==> src/rtl/alu_pkg.sv <==
// alu_pkg: shared opcode encodings and default datapath width for the ALU and address paths
package alu_pkg;
    localparam logic OP_ADD    = 1'b0;
    localparam logic OP_SUB    = 1'b1;
    localparam int   DEF_WIDTH = 32;
endpackage

==> src/rtl/adder_seg.sv <==
// adder_seg: combinational SEG-bit ripple-carry segment that also exposes the carry into its MSB
module adder_seg #(
    parameter int SEG = 8
) (
    input  logic [SEG-1:0] a,
    input  logic [SEG-1:0] b,
    input  logic           cin,
    output logic [SEG-1:0] sum,
    output logic           cout,
    output logic           cmsb
);
    logic [SEG:0] c;
    always_comb begin
        c    = '0;
        c[0] = cin;
        for (int i = 0; i < SEG; i++) c[i+1] = (a[i] & b[i]) | (c[i] & (a[i] ^ b[i]));
    end
    assign sum  = a ^ b ^ c[SEG-1:0];
    assign cout = c[SEG];
    assign cmsb = c[SEG-1];
endmodule

==> src/rtl/pipelined_adder.sv <==
// pipelined_adder: WIDTH-bit add/subtract split into STAGES registered carry segments with valid/ready flow control
module pipelined_adder
    import alu_pkg::*;
#(
    parameter int WIDTH  = DEF_WIDTH,
    parameter int STAGES = 4
) (
    input  logic             clk,
    input  logic             rst_n,
    input  logic             in_valid,
    output logic             in_ready,
    input  logic [WIDTH-1:0] a,
    input  logic [WIDTH-1:0] b,
    input  logic             cin,
    input  logic             op,
    output logic             out_valid,
    input  logic             out_ready,
    output logic [WIDTH-1:0] sum,
    output logic             cout,
    output logic             ovf,
    output logic             zero
);
    localparam int SEG  = WIDTH / STAGES;
    localparam int LAST = STAGES - 1;
    logic en;
    logic ovf_r, zero_r;
    logic unused;
    assign en       = ~out_valid | out_ready;
    assign in_ready = en;
    for (genvar k = 0; k < STAGES; k++) begin : g_st
        logic [WIDTH-1:0] ai, bi, si, sn, a_r, b_r, s_r;
        logic             vi, ci, co, cm, v_r, c_r;
        logic [SEG-1:0]   ss;
        logic             unused_in;
        if (k == 0) begin : g_src
            assign vi = in_valid;
            assign ai = a;
            assign bi = op == OP_SUB ? ~b : b;
            assign ci = op == OP_ADD ? cin : ~cin;
            assign si = '0;
        end else begin : g_src
            assign vi = g_st[k-1].v_r;
            assign ai = g_st[k-1].a_r;
            assign bi = g_st[k-1].b_r;
            assign ci = g_st[k-1].c_r;
            assign si = g_st[k-1].s_r;
        end
        adder_seg #(.SEG(SEG)) u_seg (
            .a   (ai[k*SEG +: SEG]),
            .b   (bi[k*SEG +: SEG]),
            .cin (ci),
            .sum (ss),
            .cout(co),
            .cmsb(cm)
        );
        always_comb begin
            sn               = si;
            sn[k*SEG +: SEG] = ss;
        end
        // data registers only load real beats so outputs keep the last result across bubbles
        always_ff @(posedge clk) begin
            if (!rst_n) begin
                v_r <= 1'b0;
                a_r <= '0;
                b_r <= '0;
                s_r <= '0;
                c_r <= 1'b0;
            end else if (en) begin
                v_r <= vi;
                if (vi) begin
                    a_r <= ai;
                    b_r <= bi;
                    s_r <= sn;
                    c_r <= co;
                end
            end
        end
        assign unused_in = ^{ai, bi, cm};
    end
    always_ff @(posedge clk) begin
        if (!rst_n) begin
            ovf_r  <= 1'b0;
            zero_r <= 1'b0;
        end else if (en && g_st[LAST].vi) begin
            ovf_r  <= g_st[LAST].cm ^ g_st[LAST].co;
            zero_r <= ~|g_st[LAST].sn;
        end
    end
    assign out_valid = g_st[LAST].v_r;
    assign sum       = g_st[LAST].s_r;
    assign cout      = g_st[LAST].c_r;
    assign ovf       = ovf_r;
    assign zero      = zero_r;
    assign unused    = ^{g_st[LAST].a_r, g_st[LAST].b_r};
endmodule

==> config.mk <==
export PLATFORM = ihp-sg13g2
export DESIGN_NAME = pipelined_adder
export DESIGN_NICKNAME = d
export VERILOG_FILES = /design/src/rtl/alu_pkg.sv /design/src/rtl/adder_seg.sv /design/src/rtl/pipelined_adder.sv
export SDC_FILE = /design/constraint.sdc
export NUM_CORES = 1
export LEC_CHECK = 0
export BUFFER_PORTS_ARGS = -buffer_cell sg13g2_buf_2
export CAP_MARGIN = 20
export CORE_MARGIN = 24
export CORE_UTILIZATION = 45
export CTS_BUF_LIST = sg13g2_buf_4 sg13g2_buf_8
export DETAILED_ROUTE_END_ITERATION = 10
export PLACE_DENSITY = 0.7
export SLEW_MARGIN = 20
export SYNTH_ARGS = -nofsm -noshare
export SYNTH_HDL_FRONTEND = slang
export SYNTH_SLANG_ARGS = --single-unit
==> constraint.sdc <==
create_clock -name clk -period 1.92 [get_ports clk]
set_input_delay 0.192 -clock clk [delete_from_list [all_inputs] [get_ports clk]]
set_output_delay 0.192 -clock clk [all_outputs]
set_load 0.01 [all_outputs]
* Word-level counts from Yosys, hierarchy flattened *
Cells that the tools add are included.

storage, ports and cells
  register bits = 282
  input bits = 70
  output and inout bits = 37
  logic and storage cells = 170

cells by class
  multiplexer cells = 2
  bitwise gates (word level) = 141
  reductions and logical operators = 7

operators by type and width
  operator             number
  AND 1 bit            64
  XOR 8 bit            8
  OR 1 bit             33
  XOR 1 bit            33
  2-to-1 mux 32 bit    1
  inverter 32 bit      1
  OR reduction 32 bit  1
  AND reduction 2 bit  4
  inverter 1 bit       2
  logical AND 1 bit    1
  zero test 1 bit      1
  2-to-1 mux 1 bit     1

* Depth between registers and ports, before layout *
Gate-level depths: netlist of run 1.

  word-level depth = 19
  depth in mapped cells = 10

* Hierarchy *
From an unflattened synthesis of run 1, not the netlist that was laid out.

second synthesis, totals
  cells, all modules = 1117
  area total of the unflattened synthesis = 18031.2 um^2

by module, submodules not included
  module           instances  cells an instance  area an instance (um^2)  seq. area each (um^2)
  pipelined_adder  1          877                15491.3                  9111.9
  adder_seg        4          60                 635.0                    0.0

* Worst setup path after synthesis of run 1 *
No wires, ideal clock.

  path kind = in2reg
  start = input b[0]
  end = register g_st[0].s_r[6]
  setup time = 124 ps
  arrival time = 1343 ps
  path slack = 453 ps
  cell stages on the path = 10
  cells stage by stage = buf_8 -> a21oi_2 -> or3_1 -> a22oi_1 -> buf_8 -> a221oi_1 -> nor4_2 -> mux2_1 -> a221oi_1 -> nor3_1

between the ends
  longest elaborated chain between the ends = 16

RTL lines
  what                   RTL line               RTL
  from (decl)            pipelined_adder.sv:13  input logic [WIDTH-1:0] b,
  inverter 32 bit        pipelined_adder.sv:38  assign bi = op == OP_SUB ? ~b : b;
  2-to-1 mux 32 bit (*)  pipelined_adder.sv:38
  XOR 1 bit              adder_seg.sv:16        for (int i = 0; i < SEG; i++) c[i+1] = (a[i] & b[i]) | (c[i] & (a[i] ^ b[i]));
  AND 1 bit              adder_seg.sv:16
  OR 1 bit (*)           adder_seg.sv:16
  AND 1 bit (*)          adder_seg.sv:16
  OR 1 bit (*)           adder_seg.sv:16
  AND 1 bit (*)          adder_seg.sv:16
  OR 1 bit (*)           adder_seg.sv:16
  AND 1 bit (*)          adder_seg.sv:16
  OR 1 bit (*)           adder_seg.sv:16
  AND 1 bit (*)          adder_seg.sv:16
  OR 1 bit (*)           adder_seg.sv:16
  AND 1 bit (*)          adder_seg.sv:16
  OR 1 bit (*)           adder_seg.sv:16
  XOR 8 bit (*)          adder_seg.sv:18        assign sum = a ^ b ^ c[SEG-1:0];
  to (signal assigned)   pipelined_adder.sv:73  s_r <= sn;
  to (decl)              pipelined_adder.sv:31  logic [WIDTH-1:0] ai, bi, si, sn, a_r, b_r, s_r;

Every way passes the cells marked *; elsewhere a longest branch is shown, timed or not.
A chain may end at the register's enable or synchronous reset.

* Final worst setup path of run 1 *
  start = register g_st[3].v_r, in the netlist out_valid
  end = register g_st[0].a_r[12]

between the ends
  longest elaborated chain between the ends = 3

RTL lines
  what                                  RTL line               RTL
  from (decl)                           pipelined_adder.sv:32  logic vi, ci, co, cm, v_r, c_r;
  from (signal assigned)                pipelined_adder.sv:69  v_r <= vi;
  inverter 1 bit                        pipelined_adder.sv:28  assign en = ~out_valid | out_ready;
  OR 1 bit                              pipelined_adder.sv:28
  AND reduction 2 bit (no source line)  --
  to (signal assigned)                  pipelined_adder.sv:71  a_r <= ai;
  to (decl)                             pipelined_adder.sv:31

No other way between the ends.

==> results.json, run 1 <==
{
  "route.detailed.drc": 0,
  "register_area_um2": 9110,
  "cts_setup_buffers": 0,
  "track_usage_pct": 6.92,
  "wire_per_inst_um": 20.9,
  "nNetsFinal": 1574,
  "dieWidth_um": 247,
  "synth_area_um2": 17800,
  "multiInputGateArea_um2": 7750,
  "cts_resized": 0,
  "route.vias.total": 7997,
  "cts_tree": "built",
  "startpoint": "out_valid",
  "final_common_cell": "nand2_1",
  "die_h_um": 247,
  "max-cap-violations": 0,
  "area_delta_synth_final_pct": 19.4,
  "power_mw": 9.01,
  "ys_warn_count": 1,
  "synth.distinct_cells": 35,
  "cp_slowest_cell": "nor2b_1",
  "worstReg2RegStart": "out_valid",
  "worst_pin_slew_ns": 0.342,
  "cp_num_cells": 8,
  "worstRegToRegCells": 8,
  "grt.overflow.total": 0,
  "syn_inst": 1152,
  "post-route-period-util_pct": 78.7,
  "worstPathArrival_ns": 1.69,
  "drive_gt1_share_pct": 11.1,
  "worstHoldStart": "a[28]",
  "crit_path_max_incr_delay_ns": 0.28,
  "worstPathRequired_ns": 2.09,
  "place_congestion": 0.518,
  "io_pins": 107,
  "peakVddDrop_mv": 13.2,
  "core_area_um2": 38300,
  "clockBufferDepth": 3,
  "path_clk_slew_ns": 0.03,
  "rsz0062_at_grt": "no",
  "synth_seq_area_share_pct": 51.3,
  "initial_core_util_pct": 46.4,
  "worst_setup_path_end_kind": "register",
  "critPathKind": "reg -> reg",
  "drt_first_iter_violations": 334,
  "hold-path-cell-count": 3,
  "violations": "fanout limit",
  "synth_seq_cells": 186,
  "cts_sinks": 186,
  "antenna_cells": 0,
  "finClkSkew_ns": 0.00506,
  "hold_ws_ns": 0.0562,
  "syn-mean-instance-area_um2": 15.4,
  "grt_max_degree": 17,
  "fill_cells": 2166,
  "setup_viol": 0,
  "period_minus_slack_ns": 1.51,
  "first_pass_iters": 4,
  "tns_ns": 0,
  "status": "complete, but fails checks",
  "vias_per_cell": 5.30,
  "final_cell_mix": "317 x nand2_1, 186 x dfrbpq_1, 186 x tiehi",
  "h-tree-depth": 5,
  "relSlewSlack_pct": 86.3,
  "critPathBufInv": 4,
  "utilization_pct": 55.4,
  "grt_pass1_vias": 8644,
  "path_cells": "nor2b_1 -> inv_2 -> buf_1 -> nand2_1 -> buf_2 -> buf_1 -> nand2_1 -> a21oi_1",
  "tap_cells": 0,
  "p_leak_nw": 1160,
  "worstSkewPairLatency_ns": 0.31,
  "critPathTopFamily": "buffers and inverters",
  "root_buffer": "buf_8",
  "cp_max_fo": 8,
  "antenna_found_initial": 0,
  "drv_slew": 0,
  "hold_buffers": 0,
  "drtAntennaViolNets": 0,
  "cellPowerDensity_nw_per_um2": 425,
  "fanout_violations": 1,
  "hpwlAfterDp_mm": 25.1,
  "dieArea_um2": 60900,
  "clock.fmax_mhz": 661,
  "grt_pass1_wl_mm": 51.2,
  "start_kind": "register",
  "hold_class": "in -> reg",
  "totalWireLength_mm": 31.6,
  "portBuffers": 106,
  "cts_inserted_buffers": 49,
  "hold_viol": 0,
  "rows": 51
}
final timing paths:
path                      to  slack [ns]
max          g_st[0].a_r[12]        0.41
min          g_st[0].a_r[28]        0.06
max reg2reg  g_st[0].a_r[12]        0.41
min reg2reg  g_st[1].b_r[17]        0.29
cell usage after synthesis, drive strengths merged:
library cell,count,area (µm²)
nand4,3,32.7
tiehi,1,7.26
or3,3,38.1
and3,4,50.8
xnor2,49,711
a22oi,15,163
a21o,12,152
mux2,4,72.6
o21ai,38,345
or2,9,81.6
and4,1,14.5
nand3,24,218
and2,15,136
buf,92,815
nand3b,1,12.7
dfrbpq,186,9110
nand2,317,2300
a21oi,170,1550
nor2,89,646
inv,15,83.5
or4,1,14.5
nor2b,4,36.3
xor2,40,581
nor4,8,98.0
nor3,35,325
a221oi,5,72.6
nand2b,11,105
state kept, by name, summed over array words and instances, names as in the netlist:
signal	flops
g_st.a_r	48
g_st.b_r	48
g_st.s_r	48
sum	32
g_st.c_r	3
g_st.v_r	3
cout	1
out_valid	1
ovf	1
zero	1
cell type report:
class | count | area share (%)
clock buffer | 49 | 5.45
clock inverter | 6 | 0.154
inverter | 15 | 0.393
multi-input combinational | 858 | 36.5
sequential | 186 | 42.9
tie | 186 | 6.36
timing repair buffer | 208 | 8.15
per-layer routing:
layer   vias to the layer above  global-route usage [%]  wire length, µm
Metal5                        -                       0                0
Metal1                     4457                       -                -
Metal4                        0                       0              341
Metal3                       67                    12.1            15200
Metal2                     3473                    15.9            16000
stage by stage:
stage	worst slack, ns	area (µm²)	instances
after floorplan	0.453	19100	1337
after global placement	0.279	20000	1453
after detailed placement	0.214	20000	1453
after CTS	0.389	21200	1508
after global routing	0.233	21200	1508
final	0.408	21200	1508
worst register-to-register path, stage by stage, from the launching register on:
cell	delay, ns
dfrbpq_1	0.19
nor2b_1	0.28
inv_2	0.09
buf_1	0.15
nand2_1	0.18
buf_2	0.17
buf_1	0.16
nand2_1	0.09
a21oi_1	0.09
cell families (layout without fill, tap and decap cells):
logic type,Yosys count,count (layout),synth area share (%)
multiplexers,4,4,0.408
flip-flops,186,186,51.3
AO/OA/AOI/OAI,240,240,12.8
XOR/XNOR,89,89,7.27
AND/OR/NAND/NOR,525,525,23.1
buffers and inverters,107,278,5.05
other,1,186,0.0408
report_power, final:
part / switching, mW / internal, mW / total, mW
combinational: 0.340 / 0.226 / 0.565
clock: 1.09 / 1.88 / 2.97
sequential: 0.0652 / 5.41 / 5.48
total: 1.50 / 7.51 / 9.01
(Power assumes the default switching activity.)
==> run 2, diff against run 1 <==
==> constraint.sdc (replaced) <==
create_clock -name clk -period 1.47 [get_ports clk]
set_input_delay 0.147 -clock clk [delete_from_list [all_inputs] [get_ports clk]]
set_output_delay 0.147 -clock clk [all_outputs]
set_load 0.01 [all_outputs]
==> run 2 against run 1 <==
  * The flow still finishes with violations (fanout limit)
  * Utilization is 1.5 points higher
  * Cell area is 2.6% higher
  * Worst setup slack worse by 0.32 ns
  * Wire length is 0.58% higher
  * Sequential power is 30% higher
  * Sequential share of layout area is 1.1 points lower
  * Combinational power is 40% higher
  * Power is 31% higher
  * Global-route usage hardly changed
  * Hold slack worse by 0.030 ns
  * Critical path depth stayed put
  * Highest routed layer is now Metal5
==> results.json, run 2 (synthesized netlist as in run 1, its figures left out) <==
{
  "power_mw": 11.8,
  "relSlewSlack_pct": 90.5,
  "totalWireLength_mm": 31.7,
  "area_delta_synth_final_pct": 22.5,
  "design_area_um2": 21800,
  "status": "complete, but fails checks",
  "fanout_violations": 1,
  "max-cap-violations": 0,
  "route.detailed.drc": 0,
  "hold_viol": 0,
  "hpwlAfterDp_mm": 25.1,
  "antenna_found_initial": 0,
  "vias_per_cell": 5.24,
  "metal2_length_mm": 16.0,
  "rows": 51,
  "portBuffers": 106,
  "layoutNonFillerInstCount": 1547,
  "worst_setup_path_end_kind": "register",
  "h-tree-depth": 5,
  "clock.fmax_mhz": 721,
  "cts_sinks": 186,
  "utilization_pct": 56.8,
  "peakVddDrop_mv": 18.7,
  "fill_cells": 2126,
  "path_clk_slew_ns": 0.03,
  "drtAntennaViolNets": 0,
  "worstPathRequired_ns": 1.64,
  "post-route-period-util_pct": 94.3,
  "nNetsFinal": 1613,
  "route.vias.total": 8109,
  "topRoutingLayerUsed": "Metal5",
  "drv_slew": 0,
  "worstSkewPairLatency_ns": 0.31,
  "start_kind": "register",
  "placed_area_um2": 20300,
  "cts_inserted_buffers": 49,
  "grt_pass1_vias": 8586,
  "grt.overflow.total": 0,
  "dp.cells": 1472,
  "grt_max_degree": 17,
  "final_cell_mix": "317 x nand2_1, 186 x dfrbpq_1, 186 x tiehi",
  "rrSetupSlack_ns": 0.08,
  "wire_per_inst_um": 20.5,
  "place_congestion": 0.513,
  "cts_tree": "built",
  "core_area_um2": 38300,
  "drt_first_iter_violations": 362,
  "wl_metal3_mm": 15.3,
  "track_usage_pct": 6.88,
  "dieWidth_um": 247,
  "clockBufferDepth": 3,
  "die_h_um": 247,
  "violations": "fanout limit",
  "finClkSkew_ns": 0.00662,
  "worstPathArrival_ns": 1.56,
  "cellPowerDensity_nw_per_um2": 543,
  "final_common_cell": "nand2_1",
  "drive_gt1_share_pct": 11.9,
  "reg_top3": "g_st.a_r: 48 flops, g_st.b_r: 48 flops, g_st.s_r: 48 flops",
  "first_pass_iters": 4,
  "hold_class": "in -> reg",
  "io_pins": 107,
  "root_buffer": "buf_8",
  "hold_ws_ns": 0.0261,
  "antenna_cells": 0,
  "dieArea_um2": 60900,
  "grt_pass1_wl_mm": 50.9,
  "period_minus_slack_ns": 1.39,
  "tap_cells": 0,
  "setup_viol": 0,
  "p_leak_nw": 1140,
  "critPathKind": "reg -> reg",
  "wl_metal4_um": 445,
  "worst_pin_slew_ns": 0.237,
  "cp_max_fo": 4,
  "initial_core_util_pct": 46.4
}
[run 2: critical path: stages (launching register included)]
cell	delay, ns
dfrbpq_1	0.21
a21oi_1	0.11
o21ai_1	0.13
buf_1	0.11
a21oi_1	0.12
nor2_2	0.10
mux2_1	0.18
or4_1	0.18
o21ai_1	0.10
[run 2: power by group]
part           internal [mW]  total, mW  switching, mW
Sequential              7.07       7.15         0.0838
Combinational          0.341      0.793          0.452
Clock                   2.45       3.88           1.43
Total                   9.86       11.8           1.96
[run 2: timing repair]
action | CTS | global route
endpoints found under the hold margin | 13 | 5
resized for setup | 0 | 4
endpoints found under the setup margin | 0 | 4
hold buffers | 13 | 5
setup buffers | 0 | 2
[run 2: stage by stage]
step            TNS, ns  setup slack, ns
3_5_place_dp     -0.173          -0.0815
2_1_floorplan         0           0.0479
6_report              0           0.0838
5_1_grt        -0.00379         -0.00379
4_1_cts               0           0.0118
3_3_place_gp    -0.0484          -0.0426
[run 2: layout make-up]
type / instances / area (µm²) / share of cell area (%)
Clock buffer: 49 / 1160 / 5.31
Clock inverter: 6 / 32.7 / 0.150
Inverter: 15 / 83.5 / 0.383
Multi-Input combinational cell: 858 / 7780 / 35.7
Sequential cell: 186 / 9110 / 41.8
Tie cell: 186 / 1350 / 6.20
Timing Repair Buffer: 247 / 2270 / 10.4
[run 2: final timing paths]
| path | from | end | cells past startpoint |
|---|---|---|---|
| worst min register to register | g_st[1].s_r[13] | g_st[1].s_r[13] | 2 |
| worst max-delay path | g_st[2].a_r[24] | zero | 8 |
| worst max register to register | g_st[2].a_r[24] | zero | 8 |
| worst min-delay path | a[30] | g_st[0].a_r[30] | 3 |
[run 2: per-layer routing]
layer | vias up | track usage (%)
Metal5 | - | 0
Metal4 | 2 | 0
Metal1 | 4531 | -
Metal3 | 75 | 12.0
Metal2 | 3501 | 15.9
==> run 3, diff against run 2 <==
==> constraint.sdc (replaced) <==
create_clock -name clk -period 1.47 [get_ports clk]
set_input_delay 0.294 -clock clk [delete_from_list [all_inputs] [get_ports clk]]
set_output_delay 0.294 -clock clk [all_outputs]
set_load 0.01 [all_outputs]
==> run 3 against run 2 <==
  * The run still ends with fanout limit unresolved
  * Non-clock buffer count grew 1
  * Critical path depth is 2 lower
  * Sequential share of layout area up 0.16 points
  * Maximum frequency increased by 2.1%
  * Power shrank 0.16%
  * Worst setup slack better by 0.028 ns
  * Clock-buffer cell count unchanged
  * Clock power about the same
  * Hold slack gained 0.13 ns
  * Register-to-register slack improved by 0.03 ns
  * Critical endpoint unchanged
  * Largest power group unchanged
==> results.json, run 3 (synthesized netlist as in run 1, its figures left out) <==
{
  "worst_pin_slew_ns": 0.341,
  "route.vias.total": 8090,
  "worstRegToRegCells": 6,
  "hold_ws_ns": 0.159,
  "drt_first_iter_violations": 338,
  "die_h_um": 247,
  "critPathKind": "reg -> reg",
  "critPathTopFamily": "simple AND/OR/NAND/NOR gates",
  "clock.fmax_mhz": 736,
  "portBuffers": 106,
  "first_pass_iters": 4,
  "reg_top3": "g_st.a_r: 48 flops, g_st.b_r: 48 flops, g_st.s_r: 48 flops",
  "worstPathArrival_ns": 1.53,
  "peakVddDrop_mv": 16.9,
  "cts_inserted_buffers": 49,
  "initial_core_util_pct": 46.4,
  "antenna_cells": 0,
  "cp_num_cells": 6,
  "vias_per_cell": 5.23,
  "preCtsSetupSlack_ns": -0.198,
  "cp_slowest_cell": "nor4_1",
  "grt_pass1_vias": 8693,
  "tns_ns": 0,
  "area_delta_synth_final_pct": 22.1,
  "dieArea_um2": 60900,
  "hold_buffers": 0,
  "antenna_found_initial": 0,
  "design_area_um2": 21700,
  "post-route-period-util_pct": 92.4,
  "max-cap-violations": 0,
  "drive_gt1_share_pct": 12.5,
  "rows": 51,
  "violations": "fanout limit",
  "hold-path-cell-count": 3,
  "totalWireLength_mm": 31.7,
  "critPathBufInv": 0,
  "core_area_um2": 38300,
  "path_clk_slew_ns": 0.03,
  "hpwlAfterDp_mm": 25.2,
  "hold_viol": 0,
  "route.detailed.drc": 0,
  "crit_path_max_incr_delay_ns": 0.33,
  "fin_ws_ns": 0.112,
  "worst_setup_path_end_kind": "register",
  "dp.cells": 1492,
  "start_kind": "register",
  "grt.overflow.total": 0,
  "root_buffer": "buf_8",
  "fanout_violations": 1,
  "finClkSkew_ns": 0.00731,
  "status": "complete, but fails checks",
  "final_cell_mix": "317 x nand2_1, 186 x tiehi, 184 x dfrbpq_1",
  "tap_cells": 0,
  "relSlewSlack_pct": 86.4,
  "cts_sinks": 186,
  "grt_pass1_wl_mm": 51.2,
  "p_leak_nw": 1130,
  "hold_class": "in -> reg",
  "h-tree-depth": 5,
  "cp_max_fo": 3,
  "clockBufferDepth": 3,
  "final_common_cell": "nand2_1",
  "worstSkewPairLatency_ns": 0.31,
  "grt_max_degree": 17,
  "dieWidth_um": 247,
  "track_usage_pct": 6.92,
  "cellPowerDensity_nw_per_um2": 544,
  "drv_slew": 0,
  "worstPathRequired_ns": 1.65,
  "path_cells": "nor4_1 -> nand4_1 -> nor2_1 -> nand3_1 -> or4_1 -> o21ai_1",
  "nNetsFinal": 1614,
  "period_minus_slack_ns": 1.36,
  "placed_area_um2": 20500,
  "setup_viol": 0,
  "cts_tree": "built",
  "layoutNonFillerInstCount": 1548,
  "drtAntennaViolNets": 0,
  "wire_per_inst_um": 20.5,
  "io_pins": 107,
  "place_congestion": 0.514,
  "power_mw": 11.8,
  "utilization_pct": 56.7,
  "rsz0062_at_grt": "yes"
}
[run 3: path summary, 6_finish.rpt]
path | from | slack [ns] | to
max | g_st[2].s_r[19] | 0.11 | zero
min | a[8] | 0.16 | g_st[0].a_r[8]
max reg2reg | g_st[2].s_r[19] | 0.11 | zero
min reg2reg | sum[24] | 0.29 | sum[24]
[run 3: worst reg2reg max path, stage delays in order (launching register included)]
cell      delay [ns]
dfrbpq_1        0.20
nor4_1          0.33
nand4_1         0.22
nor2_1          0.14
nand3_1         0.10
or4_1           0.17
o21ai_1         0.08
[run 3: cell type report]
type / count / area [µm²]
inverters: 15 / 83.5
clock buffers: 49 / 1160
repair buffers: 248 / 2190
tie cells: 186 / 1350
clock inverters: 6 / 32.7
multi-input cells: 858 / 7780
fillers: 2173 / 16600
flip-flops and latches: 186 / 9120
[run 3: repair_timing]
item	4_1_cts	5_1_grt
endpoints found under the setup margin	0	6
setup buffers	0	1
resized for setup	0	7
hold endpoints to repair	0	0
[run 3: metal layers]
metal | global-route usage (%) | up-vias | routed length [µm]
Metal1 | - | 4540 | -
Metal5 | 0 | - | 0
Metal2 | 15.9 | 3473 | 16100
Metal3 | 12.1 | 77 | 15100
Metal4 | 0.0282 | 0 | 467
[run 3: power by group]
part / internal, mW / switching (mW) / total, mW
registers: 7.07 / 0.0843 / 7.15
clock network: 2.45 / 1.41 / 3.87
logic: 0.333 / 0.454 / 0.787
total: 9.85 / 1.95 / 11.8
